$ cat config.mk
export PLATFORM = ihp-sg13g2
export DESIGN_NAME = ivs_dma_rd_arb
export DESIGN_NICKNAME = d
export VERILOG_FILES = /design/src/rtl/ivs_dma_pkg.sv /design/src/rtl/ivs_rr_arb3.sv /design/src/rtl/ivs_dma_rd_arb.sv
export SDC_FILE = /design/constraint.sdc
export NUM_CORES = 1
export LEC_CHECK = 0
export ABC_AREA = 1
export ABC_CLOCK_PERIOD_IN_PS = 1800
export BUFFER_PORTS_ARGS = -buffer_cell sg13g2_buf_2
export CAP_MARGIN = 40
export CORE_ASPECT_RATIO = 0.9
export CORE_MARGIN = 17
export CORE_UTILIZATION = 25
export CTS_CLUSTER_DIAMETER = 50
export CTS_CLUSTER_SIZE = 4
export DETAILED_ROUTE_END_ITERATION = 8
export GPL_TIMING_DRIVEN = 0
export PLACE_DENSITY_LB_ADDON = 0.08
export RECOVER_POWER = 100
export SLEW_MARGIN = 40
export SYNTH_ARGS = -nofsm -noshare
export SYNTH_HDL_FRONTEND = slang
export SYNTH_SLANG_ARGS = --single-unit
$ cat constraint.sdc
create_clock -name aclk -period 1.8 [get_ports aclk]
set_input_delay 0.09 -clock aclk [delete_from_list [all_inputs] [get_ports aclk]]
set_output_delay 0.09 -clock aclk [all_outputs]
set_load 0.005 [all_outputs]
$ cat src/rtl/ivs_dma_pkg.sv
// Shared IDs, AXI encodings and request type for the DMA read-address arbiter.
package ivs_dma_pkg;

  localparam logic [3:0] RD_ID_DR0 = 4'd0;
  localparam logic [3:0] RD_ID_DR1 = 4'd1;
  localparam logic [3:0] RD_ID_DR2 = 4'd2;
  localparam int         NUM_RD    = 3;

  localparam logic [1:0] AXI_BURST_INCR = 2'b01;
  localparam logic [2:0] AXI_SIZE_16B   = 3'b100;
  localparam int         BEAT_BYTES     = 16;
  localparam int         PAGE_BYTES     = 4096;

  typedef struct packed {
    logic [31:0] base;
    logic [5:0]  len;
  } rd_req_t;

  // True when a 16-byte-beat INCR burst starting at base_lo runs past the end of its 4KB page.
  function automatic logic crosses_4k(input logic [11:0] base_lo, input logic [5:0] len);
    logic [12:0] end_b;
    end_b = {1'b0, base_lo} + (({7'd0, len} + 13'd1) << $clog2(BEAT_BYTES));
    return end_b > 13'(PAGE_BYTES);
  endfunction

endpackage

$ cat src/rtl/ivs_rr_arb3.sv
// Three-way round-robin grant. The search starts at the pointer, which moves past
// the winner only when en_i accepts the grant.
module ivs_rr_arb3
  import ivs_dma_pkg::*;
(
  input  logic              clk_i,
  input  logic              rst_i,
  input  logic [NUM_RD-1:0] req_i,
  input  logic              en_i,
  output logic              valid_o,
  output logic [1:0]        idx_o
);

  logic [1:0] ptr_q, ptr_d;
  logic [1:0] c1, c2;

  function automatic logic [1:0] next_idx(input logic [1:0] i);
    return (i == 2'd2) ? 2'd0 : i + 2'd1;
  endfunction

  always_comb begin
    c1      = next_idx(ptr_q);
    c2      = next_idx(c1);
    valid_o = |req_i;
    if (req_i[ptr_q])   idx_o = ptr_q;
    else if (req_i[c1]) idx_o = c1;
    else                idx_o = c2;
    ptr_d = (en_i && valid_o) ? next_idx(idx_o) : ptr_q;
  end

  always_ff @(posedge clk_i or posedge rst_i) begin
    if (rst_i) ptr_q <= 2'd0;
    else       ptr_q <= ptr_d;
  end

endmodule

$ cat src/rtl/ivs_dma_rd_arb.sv
// AR-channel arbiter for three DMA data-read requesters with per-ID outstanding throttle.
// Optional 4KB-crossing rejection is built when IVS_DMA_RD_4K_CHK_EN is defined.
module ivs_dma_rd_arb
  import ivs_dma_pkg::*;
#(
  parameter int MAX_OUTS = 4,
  parameter int CNT_W    = 4
) (
  input  logic        aclk,
  input  logic        arst,
  input  logic        dr0_req,
  input  logic [31:0] dr0_base,
  input  logic [5:0]  dr0_len,
  output logic        dr0_ack,
  input  logic        dr1_req,
  input  logic [31:0] dr1_base,
  input  logic [5:0]  dr1_len,
  output logic        dr1_ack,
  input  logic        dr2_req,
  input  logic [31:0] dr2_base,
  input  logic [5:0]  dr2_len,
  output logic        dr2_ack,
  output logic        arvalid,
  input  logic        arready,
  output logic [3:0]  arid,
  output logic [31:0] araddr,
  output logic [5:0]  arlen,
  output logic [1:0]  arburst,
  input  logic        rvalid,
  input  logic        rready,
  input  logic [3:0]  rid,
  input  logic        rlast,
  output logic [2:0]  outs_busy
`ifdef IVS_DMA_RD_4K_CHK_EN
  ,
  output logic        err_4k,
  output logic [1:0]  err_id
`endif
);

  // state | meaning
  // IDLE  | arbitrate among eligible requesters, load AR fields from the winner
  // ISSUE | arvalid high, AR fields frozen until arready
  localparam logic [0:0] ST_IDLE  = 1'b0;
  localparam logic [0:0] ST_ISSUE = 1'b1;

  logic [0:0]       state_q, state_d;
  logic             arvalid_q, arvalid_d;
  logic [31:0]      araddr_q, araddr_d;
  logic [5:0]       arlen_q, arlen_d;
  logic [1:0]       arid_q, arid_d;
  logic [CNT_W-1:0] cnt_q [NUM_RD];
  logic [CNT_W-1:0] cnt_d [NUM_RD];

  rd_req_t     rq [NUM_RD];
  rd_req_t     win;
  logic [2:0]  req_vec, elig, ack_vec, rej_ack, inc, dec;
  logic        gnt_valid, reject, ar_hs, r_last_hs;
  logic [1:0]  gnt_idx;

  assign rq[0]   = '{base: dr0_base, len: dr0_len};
  assign rq[1]   = '{base: dr1_base, len: dr1_len};
  assign rq[2]   = '{base: dr2_base, len: dr2_len};
  assign req_vec = {dr2_req, dr1_req, dr0_req};

  always_comb begin
    elig = '0;
    for (int n = 0; n < NUM_RD; n++)
      elig[n] = req_vec[n] & (cnt_q[n] < CNT_W'(MAX_OUTS));
  end

  ivs_rr_arb3 u_rr (
    .clk_i   (aclk),
    .rst_i   (arst),
    .req_i   (elig),
    .en_i    (state_q == ST_IDLE),
    .valid_o (gnt_valid),
    .idx_o   (gnt_idx)
  );

  always_comb begin
    case (gnt_idx)
      2'd1:    win = rq[1];
      2'd2:    win = rq[2];
      default: win = rq[0];
    endcase
  end

`ifdef IVS_DMA_RD_4K_CHK_EN
  assign reject = (state_q == ST_IDLE) & gnt_valid & crosses_4k(win.base[11:0], win.len);
`else
  assign reject = 1'b0;
`endif

  assign rej_ack   = reject ? (3'b001 << gnt_idx) : 3'b000;
  assign ar_hs     = arvalid_q & arready;
  assign r_last_hs = rvalid & rready & rlast;

  always_comb begin
    state_d   = state_q;
    arvalid_d = arvalid_q;
    araddr_d  = araddr_q;
    arlen_d   = arlen_q;
    arid_d    = arid_q;
    case (state_q)
      ST_IDLE: begin
        if (gnt_valid && !reject) begin
          state_d   = ST_ISSUE;
          arvalid_d = 1'b1;
          araddr_d  = win.base;
          arlen_d   = win.len;
          arid_d    = gnt_idx;
        end
      end
      default: begin
        if (arready) begin
          state_d   = ST_IDLE;
          arvalid_d = 1'b0;
        end
      end
    endcase
  end

  // A burst issued and retired for the same ID in one cycle leaves the count alone.
  always_comb begin
    inc = '0;
    dec = '0;
    for (int n = 0; n < NUM_RD; n++) begin
      inc[n]   = ar_hs & (arid_q == 2'(n));
      dec[n]   = r_last_hs & (rid == 4'(n));
      cnt_d[n] = cnt_q[n];
      if (inc[n] && !dec[n])
        cnt_d[n] = cnt_q[n] + CNT_W'(1);
      else if (dec[n] && !inc[n] && cnt_q[n] != '0)
        cnt_d[n] = cnt_q[n] - CNT_W'(1);
    end
  end

  always_ff @(posedge aclk or posedge arst) begin
    if (arst) begin
      state_q   <= ST_IDLE;
      arvalid_q <= 1'b0;
      araddr_q  <= '0;
      arlen_q   <= '0;
      arid_q    <= '0;
      for (int n = 0; n < NUM_RD; n++) cnt_q[n] <= '0;
    end else begin
      state_q   <= state_d;
      arvalid_q <= arvalid_d;
      araddr_q  <= araddr_d;
      arlen_q   <= arlen_d;
      arid_q    <= arid_d;
      for (int n = 0; n < NUM_RD; n++) cnt_q[n] <= cnt_d[n];
    end
  end

  always_comb begin
    ack_vec[0] = (ar_hs & (arid_q == RD_ID_DR0[1:0])) | rej_ack[0];
    ack_vec[1] = (ar_hs & (arid_q == RD_ID_DR1[1:0])) | rej_ack[1];
    ack_vec[2] = (ar_hs & (arid_q == RD_ID_DR2[1:0])) | rej_ack[2];
    outs_busy  = '0;
    for (int n = 0; n < NUM_RD; n++) outs_busy[n] = (cnt_q[n] != '0);
  end

  assign {dr2_ack, dr1_ack, dr0_ack} = ack_vec;
  assign arvalid = arvalid_q;
  assign araddr  = araddr_q;
  assign arlen   = arlen_q;
  assign arid    = {2'b00, arid_q};
  assign arburst = AXI_BURST_INCR;

`ifdef IVS_DMA_RD_4K_CHK_EN
  logic       err_4k_q;
  logic [1:0] err_id_q;

  always_ff @(posedge aclk or posedge arst) begin
    if (arst) begin
      err_4k_q <= 1'b0;
      err_id_q <= 2'd0;
    end else if (reject) begin
      err_4k_q <= 1'b1;
      err_id_q <= gnt_idx;
    end
  end

  assign err_4k = err_4k_q;
  assign err_id = err_id_q;
`endif

endmodule

$ cat ihp-sg13g2_excerpts/config.mk
# Some lines of ihp-sg13g2/config.mk
# A value set with ?= is a default, which the design's own settings replace.
export DONT_USE_CELLS += \
sg13g2_lgcp_1 \
sg13g2_sighold \
sg13g2_slgcp_1 \
sg13g2_dfrbp_2
export CORE_MARGIN ?= 17.5
export PLACE_DENSITY ?= 0.65
export MIN_ROUTING_LAYER    ?= Metal2
export MAX_ROUTING_LAYER    ?= Metal5
$ cat ihp-sg13g2_excerpts/tech.lef
# Some lines of ihp-sg13g2/lef/sg13g2_tech.lef
LAYER Metal2
  TYPE ROUTING ;
  DIRECTION VERTICAL ;
  PITCH 0.48 ;
  WIDTH 0.20 ;
END Metal2
LAYER Metal3
  TYPE ROUTING ;
  DIRECTION HORIZONTAL ;
  PITCH 0.42 ;
  WIDTH 0.20 ;
END Metal3
LAYER Metal4
  TYPE ROUTING ;
  DIRECTION VERTICAL ;
  PITCH 0.48 ;
  WIDTH 0.20 ;
END Metal4
LAYER Metal5
  TYPE ROUTING ;
  DIRECTION HORIZONTAL ;
  PITCH 0.42 ;
  WIDTH 0.20 ;
END Metal5
# Some lines of ihp-sg13g2/lef/sg13g2_stdcell.lef
SITE CoreSite
  CLASS CORE ;
  SIZE 0.48 BY 3.78 ;
END CoreSite
$ cat ihp-sg13g2_excerpts/setRC.tcl
# Some lines of ihp-sg13g2/setRC.tcl
# kohm/um and pF/um, for estimates until the routed wires are extracted.
set_layer_rc -layer Metal2 -resistance 2.53519E-03 -capacitance 1.69121E-04
set_layer_rc -layer Metal3 -resistance 1.54329E-03 -capacitance 1.82832E-04
set_layer_rc -layer Metal4 -resistance 6.31424E-04 -capacitance 1.66454E-04
set_layer_rc -layer Metal5 -resistance 6.84051E-04 -capacitance 8.57431E-05
set_wire_rc -signal -resistance 2.07259E-03 -capacitance 1.73072E-04
set_wire_rc -clock -resistance 2.48603E-03 -capacitance 1.44812E-04
$ cat ihp-sg13g2_excerpts/cells.lib
/* Excerpt of the cell library that the flow read, with its values unchanged. It holds, for a
   selection of cell families, the type with the most total area after synthesis of the first run.
   It also covers part of the worst setup path after synthesis of the first run. Some of that path's
   arcs have their delay table, in full. Other cells, attributes and tables are omitted. */
/* ihp-sg13g2/lib/sg13g2_stdcell_typ_1p20V_25C.lib */
library (sg13g2_stdcell_typ_1p20V_25C) {
  delay_model : table_lookup;
  capacitive_load_unit (1,pf);
  leakage_power_unit : "1pW";
  time_unit : "1ns";
  voltage_unit : "1V";
  nom_temperature : 25;
  nom_voltage : 1.2;
  operating_conditions (sg13g2_stdcell_typ_1p20V_25C) {
    process : 1;
    temperature : 25;
    voltage : 1.2;
  }
  lu_table_template (TIMING_DELAY_7x7ds1) {
    variable_1 : input_net_transition;
    variable_2 : total_output_net_capacitance;
  }
  cell (sg13g2_a21oi_2) {
    area : 14.5152;
    pin (Y) {
      direction : "output";
      function : "!((A1*A2)+B1)";
      max_capacitance : 0.6;
      timing () {
        related_pin : "A1";
        timing_sense : negative_unate;
        timing_type : combinational;
        cell_rise (TIMING_DELAY_7x7ds1) {
          index_1 ("0.0186, 0.0966, 0.174, 0.3294, 0.6408, 1.263, 2.5074");
          index_2 ("0.001, 0.0468, 0.078, 0.1296, 0.216, 0.36, 0.6");
          values ( \
            "0.0426892, 0.17852, 0.269002, 0.418546, 0.668609, 1.08553, 1.78121", \
            "0.0672979, 0.210893, 0.301835, 0.45173, 0.702437, 1.11971, 1.81559", \
            "0.0802396, 0.238021, 0.330107, 0.480263, 0.7311, 1.14825, 1.84389", \
            "0.0951889, 0.285704, 0.384, 0.537452, 0.789222, 1.20678, 1.90207", \
            "0.110399, 0.361723, 0.476112, 0.64425, 0.905577, 1.32634, 2.02224", \
            "0.124845, 0.46811, 0.612654, 0.813549, 1.10723, 1.55231, 2.25791", \
            "0.1438, 0.608124, 0.804323, 1.06648, 1.4228, 1.93615, 2.69882" \
          );
        }
      }
    }
    pin (A1) {
      direction : "input";
      capacitance : 0.00581304;
    }
    pin (A2) {
      direction : "input";
      capacitance : 0.00608028;
    }
    pin (B1) {
      direction : "input";
      capacitance : 0.00564011;
    }
  }
  cell (sg13g2_dfrbpq_1) {
    area : 48.9888;
    cell_leakage_power : 510.516;
    pin (Q) {
      direction : "output";
      function : "IQ";
      max_capacitance : 0.3;
    }
    pin (CLK) {
      direction : "input";
      capacitance : 0.00276968;
    }
    pin (D) {
      direction : "input";
      capacitance : 0.00141962;
    }
    pin (RESET_B) {
      direction : "input";
      capacitance : 0.00508666;
    }
    ff (IQ,IQN) {
      clear : "RESET_B'";
      clocked_on : "CLK";
      next_state : "D";
    }
  }
  cell (sg13g2_inv_1) {
    area : 5.4432;
    pin (Y) {
      direction : "output";
      function : "!(A)";
      max_capacitance : 0.3;
      timing () {
        related_pin : "A";
        timing_sense : negative_unate;
        timing_type : combinational;
        cell_rise (TIMING_DELAY_7x7ds1) {
          index_1 ("0.0186, 0.0966, 0.174, 0.3294, 0.6408, 1.263, 2.5074");
          index_2 ("0.001, 0.0234, 0.039, 0.0648, 0.108, 0.18, 0.3");
          values ( \
            "0.0205647, 0.0848969, 0.128137, 0.199515, 0.318905, 0.518173, 0.849492", \
            "0.0398334, 0.127379, 0.172342, 0.243951, 0.363448, 0.563548, 0.894211", \
            "0.0494593, 0.16103, 0.211237, 0.285953, 0.405855, 0.604919, 0.93662", \
            "0.06145, 0.213087, 0.276414, 0.363301, 0.491278, 0.693125, 1.02497", \
            "0.0755205, 0.288689, 0.374069, 0.487653, 0.64212, 0.86334, 1.20383", \
            "0.0904964, 0.386189, 0.508826, 0.663145, 0.869187, 1.1435, 1.52963", \
            "0.103076, 0.507299, 0.680755, 0.904929, 1.19043, 1.56201, 2.05537" \
          );
        }
      }
    }
    pin (A) {
      direction : "input";
      capacitance : 0.00286745;
    }
  }
  cell (sg13g2_nand2_1) {
    area : 7.2576;
    cell_leakage_power : 81.2456;
    pin (Y) {
      direction : "output";
      function : "!(A*B)";
      max_capacitance : 0.3;
    }
    pin (A) {
      direction : "input";
      capacitance : 0.00288593;
    }
    pin (B) {
      direction : "input";
      capacitance : 0.00297812;
    }
  }
  cell (sg13g2_nor2b_1) {
    area : 9.072;
    cell_leakage_power : 130.258;
    pin (Y) {
      direction : "output";
      function : "!(A+!B_N)";
      max_capacitance : 0.3;
    }
    pin (A) {
      direction : "input";
      capacitance : 0.00292348;
    }
    pin (B_N) {
      direction : "input";
      capacitance : 0.00226593;
    }
  }
}
; ---- Yosys cells after proc, flatten, opt, wreduce, memory -nomap -nowiden
; Cells that the tools add are included.
[totals]
ff_bits = 56
elab_cells = 95
output_inout_bits = 51
in_bits = 127
[classes]
n_lt_le_gt_ge = 5
n_addsub = 9
bitwise_logic = 13
eq_ne = 9
reduce_logical = 28
mux = 22
[op_table]
columns = cell, n
row1 = $pmux 38 s2, 1
row2 = $mux 4, 6
row3 = $add 4x1->4 const B, 3
row4 = $and 1x1->1, 12
row5 = $lt 4x3->1 const B, 3
row6 = $reduce_bool 4->1, 3
row7 = $sub 4x1->4 const B, 3
row8 = $logic_and 1x1->1, 10
row9 = $mux 2, 5
row10 = $eq 2x2->1 const B, 4
row11 = $mux 1, 8
row12 = $reduce_bool 2->1, 4
row13 = $add 2x1->2 const B, 3
row14 = $logic_not 1->1, 6
row15 = $lt 2x3->1 const B, 2
row16 = $bmux 1 s2, 2
row17 = $eq 2x1->1 const B, 2
row18 = $eq 4x1->1 const B, 1
row19 = $eq 4x2->1 const B, 1
row20 = $logic_not 4->1, 1
row21 = $reduce_and 2->1, 2
row22 = $reduce_or 3->1, 1
row23 = $logic_not 2->1, 1
row24 = $ne 2x2->1 const B, 1
row25 = $not 1->1, 1

; ---- Logic depth before layout (Yosys ltp)
; Gate-level depths: netlist of the first run.
[depth]
ltp_word = 8
mapped_depth = 11
mapped_depth_nobuf = 11

; ---- Modules after synthesis
; From an unflattened synthesis of the first run, not the netlist that was laid out.
[unflattened]
cells_unflattened = 375
area_unflattened_um2 = 5669.8
[modules_own_cells]
columns = mod, seq_area_each_um2, area_each_um2, cells_per_inst, n_inst
row1 = ivs_dma_rd_arb, 2645.4, 5285.2, 342, 1
row2 = ivs_rr_arb3, 98.0, 384.7, 33, 1

; ---- Worst setup path before layout of the first run
; Ideal clock, no wire load.
[synth_timing]
kind = register to register
from = register, netlist name arid_q[0]
to = register araddr_q[16], in the netlist araddr[16]
required_ns = 1.680
setup_ns = 0.120
arrival_ns = 1.128
slack_ns = 0.553
synth_period_minus_slack_ns = 1.247
n_path_buf = 1
stages_incl_launch_ff = 11
cell_sequence = dfrbpq_1 > inv_1 > nand2b_1 > nor2_1 > nor2_1 > a21oi_2 > nand2_2 > nor2_2 > buf_8 > nand2_2 > nand3_1
[synth_rtl]
columns = element, line_no
row1 = "end signal, assigned", ivs_dma_rd_arb.sv:150  ; araddr_q <= araddr_d;
row2 = "end, declared", ivs_dma_rd_arb.sv:49  ; logic [31:0] araddr_q, araddr_d;

; ---- Final worst setup path of the first run
[layout_timing]
from = register cnt_q[3] in the netlist's numbering
to = register araddr_q[0], in the netlist araddr[0]
[layout_via]
elab_chain_len = 8
word_cells_on_any_way = 13
cone_classes = order compare (1) / eq/ne (2) / mux (7) / bitwise (1) / reduce/logical (2)
[layout_lines]
columns = element, line_no
row1 = "start, declared", ivs_dma_rd_arb.sv:52  ; logic [CNT_W-1:0] cnt_q [NUM_RD];
row2 = $lt 4x3->1 *, ivs_dma_rd_arb.sv:69  ; elig[n] = req_vec[n] & (cnt_q[n] < CNT_W'(MAX_OUTS));
row3 = $and 1x1->1 *, ivs_dma_rd_arb.sv:69
row4 = $bmux 1 s2, ivs_rr_arb3.sv:26  ; else if (req_i[c1]) idx_o = c1;
row5 = $mux 1 (implied by the code), ivs_rr_arb3.sv:26
row6 = $mux 2, ivs_rr_arb3.sv:26
row7 = $mux 2, ivs_rr_arb3.sv:25  ; if (req_i[ptr_q]) idx_o = ptr_q;
row8 = $eq 2x2->1 or $eq 2x1->1 (tied branches), ivs_dma_rd_arb.sv:82  ; case (gnt_idx)
row9 = $pmux 38 s2, ivs_dma_rd_arb.sv:82
; Every way passes the cells marked *; elsewhere a longest branch is shown, timed or not. The select of a mux whose other input is x is not followed.
; A chain may end at the register's enable or synchronous reset.

; ---- Use of the excerpt's cells after synthesis of the first run
[synth_cells_by_type]
columns = cell, n, area_um2
row1 = dfrbpq_1, 55, 2694.4
row2 = nand2_1, 76, 551.6
row3 = nor2b_1, 39, 353.8
row4 = inv_1, 30, 163.3
row5 = a21oi_2, 1, 14.5
row6 = other types (20), 203, 2000.2
row7 = all cells, 404, 5777.8

; ---- Cell delays on the worst setup path before layout of the first run
; Ideal clock, no wire load.
[synth_launch]
kind = register to register
launch_clock_arrival_ns = 0.0000
[synth_path_arcs]
columns = cell, pins, edges, input_slew_ns, load_cap_pF, arc_delay_ns, t_out_ns
row1 = dfrbpq_1, CLK->Q, rise->fall, 0.0000, 0.0223, 0.1974, 0.1974
row2 = inv_1, A->Y, fall->rise, 0.0755, 0.0118, 0.0739, 0.2713
row3 = nand2b_1, B->Y, rise->fall, 0.0649, 0.0084, 0.0855, 0.3568
row4 = nor2_1, A->Y, fall->rise, 0.0662, 0.0060, 0.0866, 0.4434
row5 = nor2_1, A->Y, rise->fall, 0.0814, 0.0059, 0.0610, 0.5044
row6 = a21oi_2, A1->Y, fall->rise, 0.0408, 0.0319, 0.1428, 0.6472
row7 = nand2_2, A->Y, rise->fall, 0.1575, 0.0140, 0.0977, 0.7449
row8 = nor2_2, B->Y, fall->rise, 0.0754, 0.0381, 0.1678, 0.9127
row9 = buf_8, A->X, rise->rise, 0.1750, 0.0568, 0.1413, 1.0540
row10 = nand2_2, A->Y, rise->fall, 0.0476, 0.0029, 0.0400, 1.0940
row11 = nand3_1, B->Y, fall->rise, 0.0272, 0.0014, 0.0338, 1.1278
[synth_capture]
arrival_ns = 1.1278
required_ns = 1.6805
slack_ns = 0.5526

==> results of run 1 <==
worst max-delay path, delay by kind of cell, from the launching register on:
kind                   cells  cell delay [ps]
AOI/OAI and AO/OA          1              100
and+or+nand+nor            7              690
buffers and inverters      5              530
DFF                        1              190
cell type report:
type	instances	area, um^2	area share
Buffer	21	205	0.0265
Clock buffer	9	212	0.0275
Clock inverter	1	5.44	0.000704
Inverter	32	178	0.0230
Multi-Input combinational cell	294	2660	0.344
Sequential cell	55	2700	0.349
Tie cell	4	29.0	0.00375
Timing Repair Buffer	203	1750	0.226
layer usage:
metal,vias up,part of all wire,wire (um)
Metal1,1808,-,-
Metal2,1445,0.53,9880
Metal3,27,0.47,8820
Metal4,0,0.0049,92
Metal5,-,0,0
sequential cells by signal, indices dropped and copies added (netlist names):
name / cells
arid_q: 2
cnt_q: 12
arvalid: 1
u_rr.ptr_q: 1
arlen: 6
araddr: 32
state_q: 1
layout by cell type, fill, tap and decap left out, types with 2 or more instances in the layout:
master / synthesis / final
tielo: 1 / 3
nand4_1: 4 / 4
nor2_1: 16 / 16
a22oi_1: 28 / 28
nand2_1: 76 / 84
buf_1: 16 / 80
xnor2_1: 7 / 7
nor2_2: 3 / 3
a21oi_1: 9 / 8
inv_2: 2 / 2
dfrbpq_1: 55 / 54
buf_2: 2 / 138
a21o_1: 3 / 3
nand2b_1: 5 / 5
inv_1: 30 / 31
buf_8: 3 / 13
xor2_1: 3 / 3
buf_4: 0 / 2
nand2_2: 21 / 13
o21ai_1: 25 / 25
nor3_1: 10 / 11
nor2b_1: 39 / 39
a21oi_2: 1 / 2
nand3_1: 42 / 42
kinds of logic after synthesis:
kind of cell / after synthesis
other cells: 2
simple gates: 218
flops: 55
compound gates: 66
xor+xnor: 10
buf+inv: 53
timing repair:
| item | 4_1_cts | 5_1_grt |
|---|---|---|
| cloned | 0 | 0 |
| setup endpoints to repair | 26 | 34 |
| setup buffers | 3 | 1 |
| pin swaps | 1 | 1 |
| gates resized for setup | 6 | 8 |
| hold buffers | 0 | 0 |
| hold endpoints to repair | 0 | 0 |
report_power, final:
group	internal (mW)	switching [mW]	total [mW]
combinational	0.998	1.38	2.38
clock	0.371	0.319	0.690
sequential	2.52	0.213	2.73
worst paths after layout:
kind / from / end / slack (ps) / cells after the start
min in group asynchronous: arst / araddr[4]$_DFFE_PP0P_ / 300 / 3
max: cnt_q[3]$_DFFE_PP0P_ / araddr[0]$_DFFE_PP0P_ / 170 / 13
min: arready / state_q$_DFF_PP0_ / 80 / 2
max reg2reg: cnt_q[3]$_DFFE_PP0P_ / araddr[0]$_DFFE_PP0P_ / 170 / 13
max in group asynchronous: arst / araddr[31]$_DFFE_PP0P_ / 890 / 5
min reg2reg: cnt_q[7]$_DFFE_PP0P_ / cnt_q[7]$_DFFE_PP0P_ / 290 / 1
stage by stage:
| stage | total power [mW] | std cells |
|---|---|---|
| after floorplan | 4.10 | 406 |
| after global placement | 5.06 | 579 |
| after detailed placement | 5.22 | 605 |
| after CTS | 5.96 | 618 |
| after global routing | 6.26 | 619 |
| final | 5.80 | 619 |
==> metrics.yaml, run 1 <==
outcome: "finished, final reports clean"
fmax_ghz: 0.614
dr.pass1.iters: 4
core.rowCount: 37
nets: 747
synthDistinctLibCells: 25
hold_slack_ps: 82.0
fin_area_um2: 7730
hold_violations: 0
root_buffer: "buf_8"
cp-start-kind: "flop"
antenna_cells: 0
ys_ff_latch: 55
hold_class: "input port to flop"
critical_path_class: "flop to flop"
path_clk_slew_ps: 30
use_metal4: 0
worstMarginPinSlew_ps: 469
fanout_violations: 0
crit_slowest_cell: "dfrbpq_1"
maxCapViolations: 0
fillers: 1562
path_max_fanout: 8
synth_area_um2: 5780
yosys_warnings: 1
wire_per_inst_um: 30.4
arrival_ps: 1690
fin_setup_tns_ps: 0
critical_path.max_stage_delay_ps: 190
crit_chain: "inv_1 -> nand3_1 -> nor3_2 -> nor2_1 -> a21oi_2 -> buf_4 -> nand2_2 -> nor2_2 -> buf_8 -> buf_8 -> buf_2 -> nand2_1 -> nand3_1"
totalWireLength_um: 18800
clk_latency_ps: 180
synthCells: 404
grt-ovfl-total: 0
htree_levels: 3
place_congestion: 0.579
setup_viol_count_final: 0
port_buffers: 173
cts_buffer_depth: 2
synth_commonest_cells: "76 x nand2_1, 55 x dfrbpq_1, 42 x nand3_1, 39 x nor2b_1, 30 x inv_1"
pre_cts_ws_ps: -255
initial_core_util: 0.259
n_tap_cell: 0
power_density_nw_per_um2: 750
synth.area.top_cells: "dfrbpq_1 47%, nand2_1 9.5%, nand3_1 6.6%"
ios: 178
cts_tree: "built"
core_area_um2: 22400
grt_pass1_vias: 3738
drive_gt1_frac: 0.283
numClockSinks: 55
grtUsagemetal2: 0.169
first_iter_violations: 100
busiest_layer: "Metal2"
die_w_um: 194
grt_util_all_layers: 0.0728
layout_min_cycle_time_ps: 1630
drc: 0
yosys.area.top_type: "dfrbpq_1"
routed_via_density: 5.30
slew_violations: 0
use_metal3: 0.127
synth_compound_area_frac: 0.115
yosysMostFrequentCell: "nand2_1"
synth_comb_area_leader: "simple AND/OR/NAND/NOR gates"
hpwlAfterDp_um: 15600
grt_first_pass_wirelength_um: 27400
die_y_um: 178
ys.flop_type: "dfrbpq_1"
synth_top_area_share: 0.466
fin_crit_sh: 0.904
design.die.area_um2: 34600
cts-buffers-inserted: 9
synth_xor_xnor_area_share: 0.0251
worst-endpoint-required_ps: 1860
syn_avg_cell_area_um2: 14.3
areaGrowthSynthToFinish_pct: 33.8
antenna_left: 0
yosys.area_share.simple: 0.325
antenna_found_initial: 0
seq_area_frac_synth: 0.466
cp-end-kind: "flop"
routed-via-count: 3280
skew_ps: 5.00
peakVddDrop_v: 0.0144
placed_area_um2: 7550
fin_ws_ps: 172
slew_headroom: 0.813
grt_max_degree: 9
fin_util: 0.346
power.static_leakage_nw: 939
synth.mux.area_fraction: 0
(Power assumes the default switching activity.)
==> run 2, diff against run 1 <==
GPL_TIMING_DRIVEN = unset   (was 0)
==> metrics.yaml, run 2 (synthesized netlist as in run 1, its figures left out) <==
outcome: "finished, final reports clean"
worst-endpoint-required_ps: 1850  # about the same
path_max_fanout: 8  # unchanged
drive_gt1_frac: 0.278  # -0.00430
first_iter_violations: 104  # +4.0%
core_area_um2: 22400  # unchanged
slew_headroom: 0.849  # +0.0361
maxCapViolations: 0  # unchanged
hold_violations: 0  # unchanged
drc: 0  # unchanged
place_congestion: 0.603  # +4.1%
port_buffers: 173  # unchanged
initial_core_util: 0.259  # unchanged
critical_path_class: "flop to flop"
dr.pass1.iters: 4  # unchanged
grt-ovfl-total: 0  # unchanged
worstRegToRegCells: 10  # -3
regToRegSetupSlack_ps: 260  # +90 ps
worstReg2RegStart: "cnt_q[3]$_DFFE_PP0P_"
antenna_found_initial: 0  # unchanged
grt_first_pass_wirelength_um: 25300  # -7.6%
die_y_um: 178  # unchanged
antenna_cells: 0  # unchanged
r2r_end: "araddr[27]$_DFFE_PP0P_"
slew_violations: 0  # unchanged
cts_setup_buffers: 0  # -3
areaGrowthSynthToFinish_pct: 31.6
hold_slack_ps: 68.4  # -13.6 ps
worstMarginPinSlew_ps: 378  # -90.6 ps
routed-via-count: 3203  # -2.3%
fmax_ghz: 0.650  # +5.7%
cts-buffers-inserted: 9  # unchanged
endpoint: "araddr[27]$_DFFE_PP0P_"
layout_min_cycle_time_ps: 1540  # -88.3 ps
root_buffer: "buf_8"
wire_per_inst_um: 28.2  # -7.2%
cts_tree: "built"
fanout_violations: 0  # unchanged
cp-end-kind: "flop"
totalWireLength_um: 17100  # -9.0%
nets: 735  # -1.6%
htree_levels: 3  # unchanged
peakVddDrop_v: 0.00740  # -48%
design.die.area_um2: 34600  # unchanged
cp-startpoint: "cnt_q[3]$_DFFE_PP0P_"
power_density_nw_per_um2: 733  # -2.3%
hpwlAfterDp_um: 14500  # -6.6%
final_cell_mix: "133 x buf_2, 80 x nand2_1, 76 x buf_1"
skew_ps: 3.84  # -1.16 ps
numClockSinks: 55  # unchanged
fin_area_um2: 7600  # -1.7%
clk_latency_ps: 180  # about the same
final_common_cell: "buf_2"
die_w_um: 194  # unchanged
ios: 178  # unchanged
grt_pass1_vias: 3628  # -2.9%
placed_area_um2: 7500  # -0.62%
rsz0062_at_grt: "false"
fin_setup_tns_ps: 0  # unchanged
routed_via_density: 5.28  # -0.42%
grt_max_degree: 9  # unchanged
power.static_leakage_nw: 948  # +0.97%
hold_class: "input port to flop"
grt_util_all_layers: 0.0661  # -0.00676
detail_route.wirelength.metal2_um: 9000  # -8.9%
metal4_wirelength_um: 69  # -25%
cp-start-kind: "flop"
cts_resized: 0  # -6
antenna_left: 0  # unchanged
wl_metal3_um: 8040  # -8.8%
arrival_ps: 1590  # -100 ps
core.rowCount: 37  # unchanged
path_clk_slew_ps: 30  # about the same
cts_hold_buf: 0  # unchanged
fin_crit_sh: 0.855  # -0.0491
cts_buffer_depth: 2  # unchanged
largest_reg_flops: 32  # unchanged
n_tap_cell: 0  # unchanged
setup_viol_count_final: 0  # unchanged
[run 2: per-stage QoR]
stage          power, mW  setup slack [ps]  instances  utilization
2_1_floorplan       4.10               539        406            -
5_1_grt             6.02              29.1        607        0.340
3_3_place_gp        5.06               232        597        0.336
4_1_cts             5.78               212        607        0.345
3_5_place_dp        5.09               204        597        0.336
6_report            5.57               260        607        0.340
[run 2: layout make-up]
cell class,instances,area [um^2]
inverter,32,178
fill,1553,14800
timing repair buffer,212,1820
clock inverter,1,5.44
multi-input combinational,294,2670
sequential,55,2690
tie,4,29.0
clock buffer,9,212
[run 2: where the power goes]
group	switching [mW]	internal (mW)
combinational	1.26	0.896
clock	0.309	0.370
sequential	0.219	2.52
[run 2: how the worst min path moves through the flow]
| stage | end | cells after the start | from |
|---|---|---|---|
| after CTS | arvalid$_DFFE_PP0P_ | 2 | arready |
| after global routing | arvalid$_DFFE_PP0P_ | 2 | arready |
| after global placement | state_q$_DFF_PP0_ | 2 | arready |
| after detailed placement | arvalid$_DFFE_PP0P_ | 2 | arready |
| after floorplan | arvalid$_DFFE_PP0P_ | 1 | arready |
| final | arvalid$_DFFE_PP0P_ | 2 | arready |
[run 2: worst max-delay path: stages (launching register included)]
cell and delay [ps]:
dfrbpq_1 200, inv_1 50, nand3_1 190, nor3_2 120
nor2_1 70, a21oi_2 90, buf_1 210, buf_1 220
nor2b_1 70, o21ai_1 110, nand3_1 80
[run 2: routing by layer]
layer	vias up	part of all wire	global-route usage
Metal5	-	0	0
Metal4	0	0.0040	0
Metal3	16	0.47	0.115
Metal2	1407	0.53	0.153
Metal1	1780	-	-
